[src/rtl/ntt_pkg.sv]
// Shared NTT constants and types.
//   NTT_WIDTH / NTT_Q : default coefficient width and modulus (Kyber q)
//   state_t           : serial modular adder controller states
//   cnt_width()       : bit-counter width able to hold 0..w
package ntt_pkg;
  localparam int NTT_WIDTH = 12;
  localparam int NTT_Q     = 3329;

  typedef enum logic [1:0] {IDLE, ADD, SUB, DONE} state_t;

  function automatic int cnt_width(input int w);
    return $clog2(w + 1);
  endfunction

  localparam int NTT_CNT_W = $clog2(NTT_WIDTH + 1);
endpackage

[src/rtl/serial_shift_reg.sv]
// W-bit right-shifting register, LSB out first.
//   clk, rst  : clock, async active-high reset (clears contents)
//   load      : parallel load of load_val (wins over shift)
//   shift     : shift right one position
//   sin       : serial input entering at the MSB
//   rotate    : when set, the LSB re-enters at the MSB instead of sin
//   q         : register contents
module serial_shift_reg #(
  parameter int W = 12
) (
  input  logic         clk,
  input  logic         rst,
  input  logic         load,
  input  logic [W-1:0] load_val,
  input  logic         shift,
  input  logic         sin,
  input  logic         rotate,
  output logic [W-1:0] q
);
  always_ff @(posedge clk or posedge rst) begin
    if (rst)        q <= '0;
    else if (load)  q <= load_val;
    else if (shift) q <= {(rotate ? q[0] : sin), q[W-1:1]};
  end
endmodule

[src/rtl/serial_mod_add_ctrl.sv]
// Bit-serial modular adder controller: (a + b) mod MODULUS using one
// external 1-bit full-adder slice. An ADD pass forms a+b, a SUB pass forms
// (a+b)-MODULUS by adding ~MODULUS with carry-in 1, then the reduced value
// is selected.
//   clk, rst            : clock, async active-high reset
//   start, ready        : request accepted when ready (IDLE only)
//   a, b                : operands, sampled on accept, expected < MODULUS
//   done, s             : one-cycle done pulse; s held until next accept
//   fa_x, fa_y, fa_cin  : drive to the full-adder slice
//   fa_sum, fa_cout     : results from the full-adder slice
module serial_mod_add_ctrl
  import ntt_pkg::*;
#(
  parameter int WIDTH   = NTT_WIDTH,
  parameter int MODULUS = NTT_Q
) (
  input  logic             clk,
  input  logic             rst,
  input  logic             start,
  input  logic [WIDTH-1:0] a,
  input  logic [WIDTH-1:0] b,
  output logic             ready,
  output logic             done,
  output logic [WIDTH-1:0] s,
  output logic             fa_x,
  output logic             fa_y,
  output logic             fa_cin,
  input  logic             fa_sum,
  input  logic             fa_cout
);
  localparam int               CNT_W = cnt_width(WIDTH);
  localparam logic [WIDTH-1:0] Q_V   = WIDTH'(MODULUS);
  localparam logic [WIDTH-1:0] Q_INV = ~Q_V;
  localparam logic [CNT_W-1:0] LAST  = CNT_W'(WIDTH - 1);

  state_t           state, state_n;
  logic             carry, add_c;
  logic [CNT_W-1:0] cnt;
  logic [WIDTH-1:0] ra, rb, rq, rs, rd;

  logic accept, in_add, in_sub, last;
  assign accept = (state == IDLE) && start;
  assign in_add = (state == ADD);
  assign in_sub = (state == SUB);
  assign last   = (cnt == LAST);

  // Only the LSBs of the operand registers are observed here; the rest is
  // consumed inside the shift registers.
  logic unused_hi;
  assign unused_hi = ^{ra[WIDTH-1:1], rb[WIDTH-1:1], rq[WIDTH-1:1]};

  serial_shift_reg #(.W(WIDTH)) u_ra (
    .clk(clk), .rst(rst), .load(accept), .load_val(a), .shift(in_add),
    .sin(1'b0), .rotate(1'b0), .q(ra));
  serial_shift_reg #(.W(WIDTH)) u_rb (
    .clk(clk), .rst(rst), .load(accept), .load_val(b), .shift(in_add),
    .sin(1'b0), .rotate(1'b0), .q(rb));
  serial_shift_reg #(.W(WIDTH)) u_rq (
    .clk(clk), .rst(rst), .load(accept), .load_val(Q_INV), .shift(in_sub),
    .sin(1'b0), .rotate(1'b0), .q(rq));
  // rs fills during ADD, then rotates during SUB so it is intact afterwards.
  serial_shift_reg #(.W(WIDTH)) u_rs (
    .clk(clk), .rst(rst), .load(1'b0), .load_val('0),
    .shift(in_add | in_sub), .sin(fa_sum), .rotate(in_sub), .q(rs));
  serial_shift_reg #(.W(WIDTH)) u_rd (
    .clk(clk), .rst(rst), .load(1'b0), .load_val('0), .shift(in_sub),
    .sin(fa_sum), .rotate(1'b0), .q(rd));

  // Register contents as they will be after the final SUB edge, so the
  // selection can happen on that same edge.
  logic [WIDTH-1:0] rs_fin, rd_fin;
  assign rs_fin = {rs[0], rs[WIDTH-1:1]};
  assign rd_fin = {fa_sum, rd[WIDTH-1:1]};

  always_ff @(posedge clk or posedge rst) begin
    if (rst) state <= IDLE;
    else     state <= state_n;
  end

  always_comb begin
    state_n = state;
    ready   = 1'b0;
    done    = 1'b0;
    fa_x    = 1'b0;
    fa_y    = 1'b0;
    fa_cin  = 1'b0;
    case (state)
      IDLE: begin
        ready = 1'b1;
        if (start) state_n = ADD;
      end
      ADD: begin
        fa_x   = ra[0];
        fa_y   = rb[0];
        fa_cin = carry;
        if (last) state_n = SUB;
      end
      SUB: begin
        fa_x   = rs[0];
        fa_y   = rq[0];
        fa_cin = carry;
        if (last) state_n = DONE;
      end
      DONE: begin
        done    = 1'b1;
        state_n = IDLE;
      end
      default: state_n = IDLE;
    endcase
  end

  always_ff @(posedge clk or posedge rst) begin
    if (rst) begin
      carry <= 1'b0;
      add_c <= 1'b0;
      cnt   <= '0;
      s     <= '0;
    end else begin
      case (state)
        IDLE: if (start) begin
          carry <= 1'b0;
          add_c <= 1'b0;
          cnt   <= '0;
        end
        ADD: begin
          cnt <= last ? '0 : cnt + 1'b1;
          if (last) begin
            add_c <= fa_cout;
            carry <= 1'b1;  // +1 of the two's-complement subtraction
          end else begin
            carry <= fa_cout;
          end
        end
        SUB: begin
          carry <= fa_cout;
          cnt   <= last ? '0 : cnt + 1'b1;
          // Final fa_cout is the SUB borrow-free flag: set iff sum >= q.
          if (last) s <= (add_c | fa_cout) ? rd_fin : rs_fin;
        end
        default: ;
      endcase
    end
  end
endmodule

[config.mk]
export PLATFORM = ihp-sg13g2
export DESIGN_NAME = serial_mod_add_ctrl
export DESIGN_NICKNAME = d
export VERILOG_FILES = /design/src/rtl/ntt_pkg.sv /design/src/rtl/serial_shift_reg.sv /design/src/rtl/serial_mod_add_ctrl.sv
export SDC_FILE = /design/constraint.sdc
export NUM_CORES = 1
export LEC_CHECK = 0
export BUFFER_PORTS_ARGS = -buffer_cell sg13g2_buf_2
export CAP_MARGIN = 30
export CORE_UTILIZATION = 45
export CTS_BUF_LIST = sg13g2_buf_4
export DETAILED_ROUTE_END_ITERATION = 10
export GPL_TIMING_DRIVEN = 0
export MAX_ROUTING_LAYER = Metal4
export PLACE_DENSITY = 0.75
export SLEW_MARGIN = 30
export SYNTH_ARGS = -nofsm -noshare
export SYNTH_HDL_FRONTEND = slang
export SYNTH_SLANG_ARGS = --single-unit
[constraint.sdc]
create_clock -name clk -period 1.8 [get_ports clk]
set_input_delay 0.09 -clock clk [delete_from_list [all_inputs] [get_ports clk]]
set_output_delay 0.09 -clock clk [all_outputs]
set_load 0.01 [all_outputs]
==> results of run 1 <==
==> worst paths after layout <==
| path | start | to | slack (ns) | cells past startpoint |
|---|---|---|---|---|
| max | state[0] | fa_cin | 0.24 | 6 |
| min | a[1] | u_ra.q[1] | 0.03 | 3 |
| max reg2reg | cnt[0] | s[7] | 0.30 | 5 |
| min reg2reg | u_rb.q[4] | u_rb.q[4] | 0.29 | 2 |
| max in group asynchronous | rst | add_c | 1.16 | 4 |
| min in group asynchronous | rst | u_rb.q[5] | 0.21 | 3 |
==> stage by stage <==
step	worst slack (ns)	utilization	setup TNS, ns	total power, mW
floorplan	0.1643	-	0	3.938
detailed placement	0.3170	0.5128	0	4.282
CTS	0.1874	0.5576	0	5.022
global route	0.09029	0.5638	0	5.265
global placement	-0.3651	0.4974	-26.68	4.194
finish	0.2428	0.5638	0	5.031
==> power by group through the flow <==
stage	Combinational [mW]	Sequential [mW]	Clock, mW
final	1.11	3.20	0.727
after floorplan	0.774	3.16	0
after detailed placement	1.06	3.22	0
after global routing	1.23	3.24	0.798
after global placement	0.976	3.22	0
after CTS	1.09	3.19	0.737
==> kinds of logic (layout without fill, tap and decap cells) <==
| group | after synthesis | count (layout) | share of synthesized area |
|---|---|---|---|
| AO/OA/AOI/OAI | 47 | 47 | 0.07901 |
| buffers and inverters | 31 | 149 | 0.03958 |
| flip-flops | 77 | 77 | 0.6141 |
| multiplexers | 48 | 48 | 0.1427 |
| AND/OR/NAND/NOR | 96 | 96 | 0.1223 |
| XOR/XNOR | 1 | 1 | 0.002363 |
==> sequential cells by signal, summed over array words and instances, names as in the netlist <==
name,flops
cnt,4
u_rq.q,10
s,12
add_c,1
state,2
carry,1
u_rd.q,11
u_ra.q,12
u_rs.q,12
u_rb.q,12
==> layer usage <==
metal,up-vias,track usage,routed length [um],part of all wire
Metal1,1329,-,-,-
Metal2,1209,0.1764,6161,0.56
Metal3,52,0.09678,4553,0.42
Metal4,0,0,230,0.021
Metal5,-,-,0,0
==> worst max-delay path, stage by stage (launching register included) <==
cell and delay [ns]:
sg13g2_dfrbpq_1 0.18, sg13g2_buf_2 0.11, sg13g2_xor2_1 0.27, sg13g2_buf_2 0.17
sg13g2_buf_1 0.21, sg13g2_and2_1 0.15, sg13g2_buf_2 0.09
==> Yosys cell counts, drive strengths merged <==
cell type  number  area (um2)
nand2b          1       9.072
nand4           1       10.89
nand2          63       457.2
a22oi          25       271.2
nor2           10       76.20
buf            20       177.8
nand3b          2       25.40
mux2           48       876.4
dfrbpq         77        3772
nor3            1       9.072
nand3          11       99.79
o21ai          14       127.0
a21o            1       12.70
and2            5       45.36
a21oi           5       45.36
a221oi          2       29.03
inv            11       65.32
nor2b           2       18.14
xor2            1       14.52
==> area by class of cell <==
cell class / count / area share
plain buffers: 20 / 0.02394
clock buffers: 17 / 0.03323
clock inverters: 3 / 0.002199
inverters: 11 / 0.008796
multi-input cells: 192 / 0.2866
flip-flops and latches: 77 / 0.5079
repair buffers: 98 / 0.1373
==> Flow_metrics.wiki, run 1 <==
{| class="wikitable"
! Metric !! Value
|-
| Result of the run || complete, but fails checks
|-
| Violations in the final reports || fanout limit
|-
| Final critical-path share of the clock period || 0.8651
|-
| Skew-Pair Late Insertion Delay || 0.29 ns
|-
| Post-Place Cell Area || 0.006755 mm2
|-
| Clock transition at the registers of the reported paths || 0.05 ns
|-
| Combined global-route utilization of all metal layers || 0.09159
|-
| Worst setup skew after layout || 0.006644 ns
|-
| Clock root cell || sg13g2_buf_4
|-
| CP Data Arrival Time || 1.47 ns
|-
| Iteration-0 DRC Markers || 154
|-
| Core Region || 0.01317 mm2
|-
| Final hold violations || 0
|-
| Share of cells above drive strength 1 || 0.1842
|-
| Max-fanout violation count || 1
|-
| Max-cap violations || 0
|-
| HPWL after detailed placement || 7860 um
|-
| Num CTS Buffers || 17
|-
| TritonCTS clock tree || built
|-
| Nets@finish || 446
|-
| Switching share of power || 0.2239
|-
| Count of placed standard cells in the final layout, fillers left out || 418
|-
| Total area of multi-input combinational cells || 0.002128 mm2
|-
| Htree depth || 4
|-
| DRC violation count after routing || 0
|-
| Number of rows created at floorplan || 30
|-
| Die width || 151.8 um
|-
| Longest Clk Path Bufs || 2
|-
| Tightest hold margin || 0.02638 ns
|-
| Top-level port count || 46
|-
| Routed wire per std cell || 26.18 um
|-
| IO Port Bufs || 45
|-
| Portion of the post-synthesis area used by sequential elements || 0.6141
|-
| DR pass1 iterations || 4
|-
| Number of clock sinks || 77
|-
| Mapped Cells || 300
|-
| GP Congestion || 0.5823
|-
| Portion of total power attributed to sequential cells || 0.635
|-
| Leak Pwr || 409.6 nW
|-
| Top achievable clock speed || 0.6422 GHz
|-
| Required time at the worst-slack endpoint || 1.71 ns
|-
| Area taken by flip-flops and latches || 0.003772 mm2
|-
| Final-report setup violation count || 0
|-
| Worst rel slew slack || 0.8565
|-
| First-pass GRT wire length || 17410 um
|-
| Synth Register Bits || 77
|-
| Psw || 1.127 mW
|-
| GRT overflow || 0
|-
| Via Count || 2590
|-
| Vert. Die Dim || 151.8 um
|-
| Die Area || 0.02306 mm2
|-
| Post-synthesis to final-layout area growth || 20.88%
|-
| Peak fanout along the critical path || 8
|-
| Number of setup buffers added after CTS || 0
|-
| Post-route cell area || 0.007426 mm2
|-
| Initial cell density of the core || 0.4664
|-
| Setup repair after global routing missed its margin || no
|-
| Count of inserted tapcells || 0
|-
| Min Clock Period, post-route || 1.557 ns
|-
| Yosys synthesis warning count || 1
|-
| Pin count of the biggest net entering global routing || 17
|-
| Clock share of power || 0.144
|-
| Worst setup SP type || register
|-
| Number of distinct standard cells referenced by the synthesized netlist || 24
|-
| Power Dens Cells || 677.5 mW/mm2
|-
| Peak ir drop on the vdd network || 5912 uV
|-
| Number of cells in the design after placement || 373
|-
| Worst Hold Class || primary input to register
|-
| Antenna Diode Count || 0
|-
| Top library cells by usage in the layout, fill and taps aside || sg13g2_dfrbpq_1, sg13g2_nand2_1, sg13g2_buf_2
|-
| Post-Synthesis Net Count || 329
|-
| Setup Crit Path Kind || register to output port
|-
| Wirelength, routed || 10950 um
|-
| Number of antenna violations at the first check in global routing || 0
|-
| Fin. max-slew vios || 0
|-
| Ratio of routed vias to standard cells || 6.196
|-
| Measured slew at the worst slew-check pin || 0.3599 ns
|-
| Area of the mapped netlist || 0.006144 mm2
|-
| Final antenna-violating net count || 0
|-
| Most common library cell in the layout ignoring fill and taps || sg13g2_dfrbpq_1
|-
| Count of cells resized by post-cts repair || 0
|-
| Cts hold-fix bufs || 20
|-
| Combinational share of power || 0.220
|-
| Vias in the first global route || 2686
|-
| Fill count || 683
|-
| Category of the worst setup path capture point || output port
|-
| Int Power || 3.904 mW
|-
| Avg Inst Size Synth || 20.48 um2
|}
Power figures use the tool's default switching activity.
==> inputs of run 2 (changes only) <==
--- a/config.mk
+++ b/config.mk
@@ -6,13 +6,14 @@
 export NUM_CORES = 1
 export LEC_CHECK = 0
 export BUFFER_PORTS_ARGS = -buffer_cell sg13g2_buf_2
-export CAP_MARGIN = 30
+export CAP_MARGIN = 0
 export CORE_UTILIZATION = 45
 export CTS_BUF_LIST = sg13g2_buf_4
 export DETAILED_ROUTE_END_ITERATION = 10
 export GPL_TIMING_DRIVEN = 0
 export MAX_ROUTING_LAYER = Metal4
 export PLACE_DENSITY = 0.75
+export RECOVER_POWER = 50
 export SLEW_MARGIN = 30
 export SYNTH_ARGS = -nofsm -noshare
 export SYNTH_HDL_FRONTEND = slang
==> constraint.sdc (replaced) <==
create_clock -name clk -period 1.6 [get_ports clk]
set_input_delay 0.08 -clock clk [delete_from_list [all_inputs] [get_ports clk]]
set_output_delay 0.08 -clock clk [all_outputs]
set_load 0.01 [all_outputs]
==> run 2 against run 1 <==
The flow still finishes with violations (fanout limit). Utilization grew 0.25 points. Cell count grew 1.7%. Global-route usage shrank 0.29 points. Via count shrank 1.4%. Worst hold slack lost 0.014 ns. Die area is the same. Critical path type unchanged. Largest cell class unchanged. Highest routed layer unchanged.
==> Flow_metrics.wiki, run 2 (synthesis gave the netlist of run 1 again) <==
{| class="wikitable"
! Metric !! Value
|-
| Result of the run || complete, but fails checks
|-
| Violations in the final reports || fanout limit
|-
| Number of clock sinks || 77
|-
| Leak Pwr || 405.4 nW
|-
| Share of cells above drive strength 1 || 0.1576
|-
| Post-synthesis to final-layout area growth || 21.41%
|-
| Total area of multi-input combinational cells || 0.002128 mm2
|-
| Required time at the worst-slack endpoint || 1.52 ns
|-
| Initial cell density of the core || 0.4664
|-
| Place WS || 0.1351 ns
|-
| Combinational share of power || 0.224
|-
| Nets@finish || 453
|-
| Startpoint of the most critical register-to-register path || state[0]
|-
| Hold Path Cell Cnt || 3
|-
| Antenna Diode Count || 0
|-
| DR pass1 iterations || 4
|-
| Psw || 1.252 mW
|-
| Measured slew at the worst slew-check pin || 0.2451 ns
|-
| Skew-Pair Late Insertion Delay || 0.28 ns
|-
| Top library cells by usage in the layout, fill and taps aside || sg13g2_dfrbpq_1, sg13g2_nand2_1, sg13g2_buf_1
|-
| Category of the worst setup path capture point || output port
|-
| Switching share of power || 0.2210
|-
| Fin. max-slew vios || 0
|-
| Int Power || 4.412 mW
|-
| Flop-to-flop setup slack || 0.26 ns
|-
| Portion of total power attributed to sequential cells || 0.634
|-
| Combined global-route utilization of all metal layers || 0.08869
|-
| Min-Delay Startpoint || a[8]
|-
| Area taken by flip-flops and latches || 0.003772 mm2
|-
| Final-report setup violation count || 0
|-
| Min Clock Period, post-route || 1.469 ns
|-
| Vias in the first global route || 2720
|-
| Num CTS Buffers || 17
|-
| Length in cells of the worst reg-to-reg path || 7
|-
| Max-fanout violation count || 1
|-
| Clock share of power || 0.142
|-
| Ratio of routed vias to standard cells || 6.009
|-
| Count of placed standard cells in the final layout, fillers left out || 425
|-
| IO Port Bufs || 45
|-
| First-pass GRT wire length || 16910 um
|-
| Post-Route Setup TNS || 0 ns
|-
| Die width || 151.8 um
|-
| Number of rows created at floorplan || 30
|-
| Longest Clk Path Bufs || 2
|-
| Top achievable clock speed || 0.6807 GHz
|-
| HPWL after detailed placement || 7732 um
|-
| GP Congestion || 0.5892
|-
| Setup repair after global routing missed its margin || no
|-
| Most common library cell in the layout ignoring fill and taps || sg13g2_dfrbpq_1
|-
| Worst setup skew after layout || 0.006900 ns
|-
| Worst Hold Path EP || u_ra.q[8]
|-
| Die Area || 0.02306 mm2
|-
| Final antenna-violating net count || 0
|-
| DRC violation count after routing || 0
|-
| Pin count of the biggest net entering global routing || 17
|-
| Clock root cell || sg13g2_buf_4
|-
| Peak ir drop on the vdd network || 8267 uV
|-
| Worst Hold Class || primary input to register
|-
| Setup Crit Path Kind || register to output port
|-
| Htree depth || 4
|-
| Top-level port count || 46
|-
| Core Region || 0.01317 mm2
|-
| Via Count || 2554
|-
| Power Dens Cells || 759.4 mW/mm2
|-
| Worst R2R End || s[10]
|-
| Setup slack after layout || 0.1310 ns
|-
| Peak fanout along the critical path || 8
|-
| GRT overflow || 0
|-
| Wirelength, routed || 10760 um
|-
| Number of cells in the design after placement || 374
|-
| Max-cap violations || 0
|-
| Fill count || 698
|-
| Worst setup SP type || register
|-
| Number of antenna violations at the first check in global routing || 0
|-
| Final hold violations || 0
|-
| Routed wire per std cell || 25.32 um
|-
| Vert. Die Dim || 151.8 um
|-
| Final critical-path share of the clock period || 0.9181
|-
| Iteration-0 DRC Markers || 140
|-
| Worst rel slew slack || 0.9022
|-
| Clock transition at the registers of the reported paths || 0.05 ns
|-
| TritonCTS clock tree || built
|-
| CP Data Arrival Time || 1.39 ns
|-
| Count of inserted tapcells || 0
|}
-- run 2: layout make-up --
type,count,area share
buffer,20,0.02384
clock buffer,17,0.03308
multi-input combinational,192,0.2853
timing repair buffer,105,0.1411
clock inverter,3,0.002189
sequential,77,0.5057
inverter,11,0.008757
-- run 2: critical path: stages, from the launching register on --
cell             delay (ns)
sg13g2_dfrbpq_1        0.18
sg13g2_buf_2           0.11
sg13g2_xor2_1          0.21
sg13g2_buf_2           0.15
sg13g2_buf_1           0.22
sg13g2_and2_1          0.15
sg13g2_buf_2           0.09
-- run 2: what timing repair did --
item / in CTS / in global routing
setup buffers: 0 / 6
hold buffers: 21 / 4
resized for setup: 0 / 2
endpoints found under the hold margin: 21 / 4
endpoints found under the setup margin: 0 / 4
-- run 2: per-stage QoR --
| stage | total power [mW] | hold WS (ns) | cell area (um2) | util |
|---|---|---|---|---|
| after global placement | 4.712 | 0.2589 | 6554 | 0.4975 |
| after CTS | 5.647 | 0.002060 | 7370 | 0.5595 |
| final | 5.664 | 0.01255 | 7459 | 0.5663 |
| after detailed placement | 4.818 | 0.2600 | 6764 | 0.5135 |
| after floorplan | 4.425 | 0.1903 | 6145 | - |
| after global routing | 5.951 | 0.004295 | 7459 | 0.5663 |
-- run 2: worst max-delay path by stage --
stage                  end  slack, ns     start
finish              fa_cin       0.13  state[0]
global placement    cnt[1]       0.32       rst
floorplan             s[0]       0.59    cnt[0]
global route        fa_cin       0.02  state[0]
CTS                 fa_cin       0.02  state[0]
detailed placement   s[10]       0.14    cnt[0]
-- run 2: metal layers --
metal | global-route usage | up-vias | routed length (um)
Metal5 | - | - | 0
Metal1 | - | 1350 | -
Metal2 | 0.1648 | 1150 | 6018
Metal4 | 0.0005892 | 0 | 320
Metal3 | 0.09782 | 54 | 4421
-- run 2: power by group through the flow --
stage,sequential (mW),combinational [mW],clock (mW)
after floorplan,3.55,0.870,0
after global placement,3.61,1.10,0
after detailed placement,3.63,1.19,0
after CTS,3.59,1.23,0.820
after global routing,3.64,1.41,0.900
final,3.59,1.27,0.805
==> inputs of run 3 (changes only) <==
--- a/config.mk
+++ b/config.mk
@@ -12,9 +12,10 @@
 export DETAILED_ROUTE_END_ITERATION = 10
 export GPL_TIMING_DRIVEN = 0
 export MAX_ROUTING_LAYER = Metal4
-export PLACE_DENSITY = 0.75
+export PLACE_DENSITY = 0.73
 export RECOVER_POWER = 50
 export SLEW_MARGIN = 30
 export SYNTH_ARGS = -nofsm -noshare
 export SYNTH_HDL_FRONTEND = slang
+export SYNTH_HIERARCHICAL = 1
 export SYNTH_SLANG_ARGS = --single-unit
==> run 3 against run 2 <==
The run still ends with fanout limit unresolved. Die area up 16%. Worst hold slack better by 0.053 ns. Register-to-register slack got worse by 0.14 ns. Worst setup slack lost 0.0086 ns. Sequential cell count is 3 higher. First-iteration DRC count increased by 1.4%. Fmax fell by 0.58%. Via count grew 40%. Synthesized cell count rose by 53%. Critical path type is now register to register. Critical endpoint is now u_rb/q[6]. Highest routed layer unchanged.
==> Flow_metrics.wiki, run 3 <==
{| class="wikitable"
! Metric !! Value
|-
| Clock root cell || sg13g2_buf_4
|-
| Die Area || 0.02680 mm2
|-
| Top cell type's share of synthesized area || 0.5257
|-
| Initial cell density of the core || 0.4663
|-
| Skew-Pair Late Insertion Delay || 0.29 ns
|-
| List of most frequent post-synthesis cells || sg13g2_dfrbpq_1, sg13g2_a21oi_1, sg13g2_nor2b_1, sg13g2_o21ai_1, sg13g2_nand2_1
|-
| Measured slew at the worst slew-check pin || 0.2835 ns
|-
| Most common cell in the netlist || sg13g2_dfrbpq_1
|-
| Post-Route Setup TNS || 0 ns
|-
| DRC violation count after routing || 0
|-
| Worst setup SP type || register
|-
| Routed wire per std cell || 21.62 um
|-
| Tightest hold margin || 0.06549 ns
|-
| Worst setup skew after layout || 0.008226 ns
|-
| Most common library cell in the layout ignoring fill and taps || sg13g2_dfrbpq_1
|-
| Worst-path cell chain || buf_2 -> buf_1 -> nor2_1 -> and2_1 -> buf_2 -> buf_1 -> buf_2 -> nand2_1 -> o21ai_1
|-
| Main synth FF type || sg13g2_dfrbpq_1
|-
| Top-level port count || 46
|-
| Fin. max-slew vios || 0
|-
| Vias in the first global route || 3766
|-
| Peak ir drop on the vdd network || 6825 uV
|-
| Min Clock Period, post-route || 1.478 ns
|-
| Post-synthesis to final-layout area growth || 22.83%
|-
| Longest Clk Path Bufs || 2
|-
| GP Congestion || 0.5499
|-
| Mapped Cells || 458
|-
| Cell type with the highest occurrence count on the critical path || sg13g2_buf_2
|-
| Number of setup buffers added after CTS || 0
|-
| Portion of the post-synthesis area used by sequential elements || 0.5257
|-
| TritonCTS clock tree || built
|-
| Final-report setup violation count || 0
|-
| Core Region || 0.01599 mm2
|-
| Setup slack after layout || 0.1224 ns
|-
| DR pass1 iterations || 4
|-
| Number of antenna violations at the first check in global routing || 0
|-
| Vert. Die Dim || 163.7 um
|-
| Iteration-0 DRC Markers || 142
|-
| Share of cells above drive strength 1 || 0.1496
|-
| Main area contributors after synthesis || sg13g2_dfrbpq_1, sg13g2_a21oi_1, sg13g2_nor2b_1
|-
| Category of the worst setup path capture point || register
|-
| Required time at the worst-slack endpoint || 1.75 ns
|-
| Top library cells by usage in the layout, fill and taps aside || sg13g2_dfrbpq_1, sg13g2_a21oi_1, sg13g2_nor2b_1
|-
| CP max stage delay || 0.23 ns
|-
| Clock transition at the registers of the reported paths || 0.04 ns
|-
| Num CTS Buffers || 17
|-
| Synth Register Bits || 80
|-
| Yosys synthesis warning count || 8
|-
| Number of rows created at floorplan || 33
|-
| Top achievable clock speed || 0.6768 GHz
|-
| Result of the run || complete, but fails checks
|-
| Max-cap violations || 0
|-
| Cell with the biggest individual delay on the critical path || sg13g2_and2_1
|-
| Leak Pwr || 478.8 nW
|-
| Final antenna-violating net count || 0
|-
| Avg Inst Size Synth || 16.28 um2
|-
| Worst Hold Class || primary input to register
|-
| Final cell utilization of the core || 0.5728
|-
| Number of clock sinks || 80
|-
| Count of inserted tapcells || 0
|-
| Largest area contributor in the netlist || sg13g2_dfrbpq_1
|-
| Die width || 163.7 um
|-
| Violations in the final reports || fanout limit
|-
| Max-fanout violation count || 1
|-
| Htree depth || 4
|-
| Area of the mapped netlist || 0.007455 mm2
|-
| Peak fanout along the critical path || 8
|-
| GRT overflow || 0
|-
| Setup repair after global routing missed its margin || no
|-
| Antenna Diode Count || 0
|-
| Final critical-path share of the clock period || 0.9235
|-
| Wirelength, routed || 13730 um
|-
| Power Dens Cells || 714.2 mW/mm2
|-
| Place WS || -0.02701 ns
|-
| Combined global-route utilization of all metal layers || 0.1007
|-
| Number of cells in the design after placement || 595
|-
| HPWL after detailed placement || 10070 um
|-
| Pin count of the biggest net entering global routing || 17
|-
| CP Data Arrival Time || 1.63 ns
|-
| Flop-to-flop setup slack || 0.12 ns
|-
| Final hold violations || 0
|-
| Worst rel slew slack || 0.8869
|-
| Setup Crit Path Kind || register to register
|-
| Number of distinct standard cells referenced by the synthesized netlist || 30
|-
| First-pass GRT wire length || 22540 um
|-
| Count of placed standard cells in the final layout, fillers left out || 635
|-
| Nets@finish || 666
|-
| IO Port Bufs || 45
|-
| Via Count || 3564
|-
| Ratio of routed vias to standard cells || 5.613
|}
## run 3: changes by cell type in the layout (fill, tap and decap cells not counted), moves of 10 or more
cell            before  now
sg13g2_a22oi_1      25    4
sg13g2_a21oi_1       5   75
sg13g2_o21ai_1      14   61
sg13g2_nor2b_1       2   69
sg13g2_mux2_1       45   16
sg13g2_buf_2        44   54
sg13g2_tielo         0   45
## run 3: worst paths after layout
path | start | endpoint | cells after the start
setup / recovery | state[1] | u_rb/q[6] | 9
hold / removal | start | cnt[1] | 4
setup reg to reg | state[1] | u_rb/q[6] | 9
max in group asynchronous | rst | s[9] | 4
hold reg to reg | s[7] | s[7] | 2
min in group asynchronous | rst | state[1] | 2
## run 3: report_power, final
part / total (mW) / internal, mW / switching (mW)
clock network: 0.814 / 0.387 / 0.428
registers: 3.84 / 3.60 / 0.242
logic: 1.89 / 0.920 / 0.965
total: 6.54 / 4.90 / 1.63
## run 3: per-stage QoR
step / area, um2 / power (mW)
finish: 9157 / 6.540
global route: 9157 / 6.913
floorplan: 7826 / 5.144
CTS: 9174 / 6.549
global placement: 8234 / 5.520
detailed placement: 8531 / 5.684
## run 3: cell type report
| class | count | area [um2] |
|---|---|---|
| clock buffers | 17 | 246.8 |
| inverters | 14 | 76.20 |
| flip-flops and latches | 80 | 3919 |
| tie cells | 53 | 384.7 |
| fillers | 870 | 6829 |
| repair buffers | 109 | 1085 |
| multi-input cells | 336 | 3202 |
| plain buffers | 26 | 243.1 |
## run 3: routing by layer
| layer | routed length, um | global-route usage | up-vias | share of wire |
|---|---|---|---|---|
| Metal1 | - | - | 1914 | - |
| Metal2 | 7531 | 0.1863 | 1585 | 0.55 |
| Metal3 | 5945 | 0.1123 | 65 | 0.43 |
| Metal4 | 251 | 0 | 0 | 0.018 |
| Metal5 | 0 | - | - | 0 |
## run 3: timing repair
item,CTS,global route
setup endpoints to repair,15,17
hold buffers,24,0
endpoints found under the hold margin,24,0
gates resized for setup,2,4
## run 3: cells by family after synthesis
group | after synthesis | synth area share
AO/OA/AOI/OAI | 149 | 0.1888
XOR/XNOR | 1 | 0.001947
buffers and inverters | 40 | 0.04283
flip-flops | 80 | 0.5257
multiplexers | 17 | 0.04405
other | 2 | 0.001947
AND/OR/NAND/NOR | 169 | 0.1947
## run 3: worst max-delay path: cells and delay by family (launching register included)
family,cells,cell delay [ns]
buffers and inverters,5,0.66
AO/OA/AOI/OAI,1,0.06
AND/OR/NAND/NOR,3,0.40
flip-flops,1,0.22
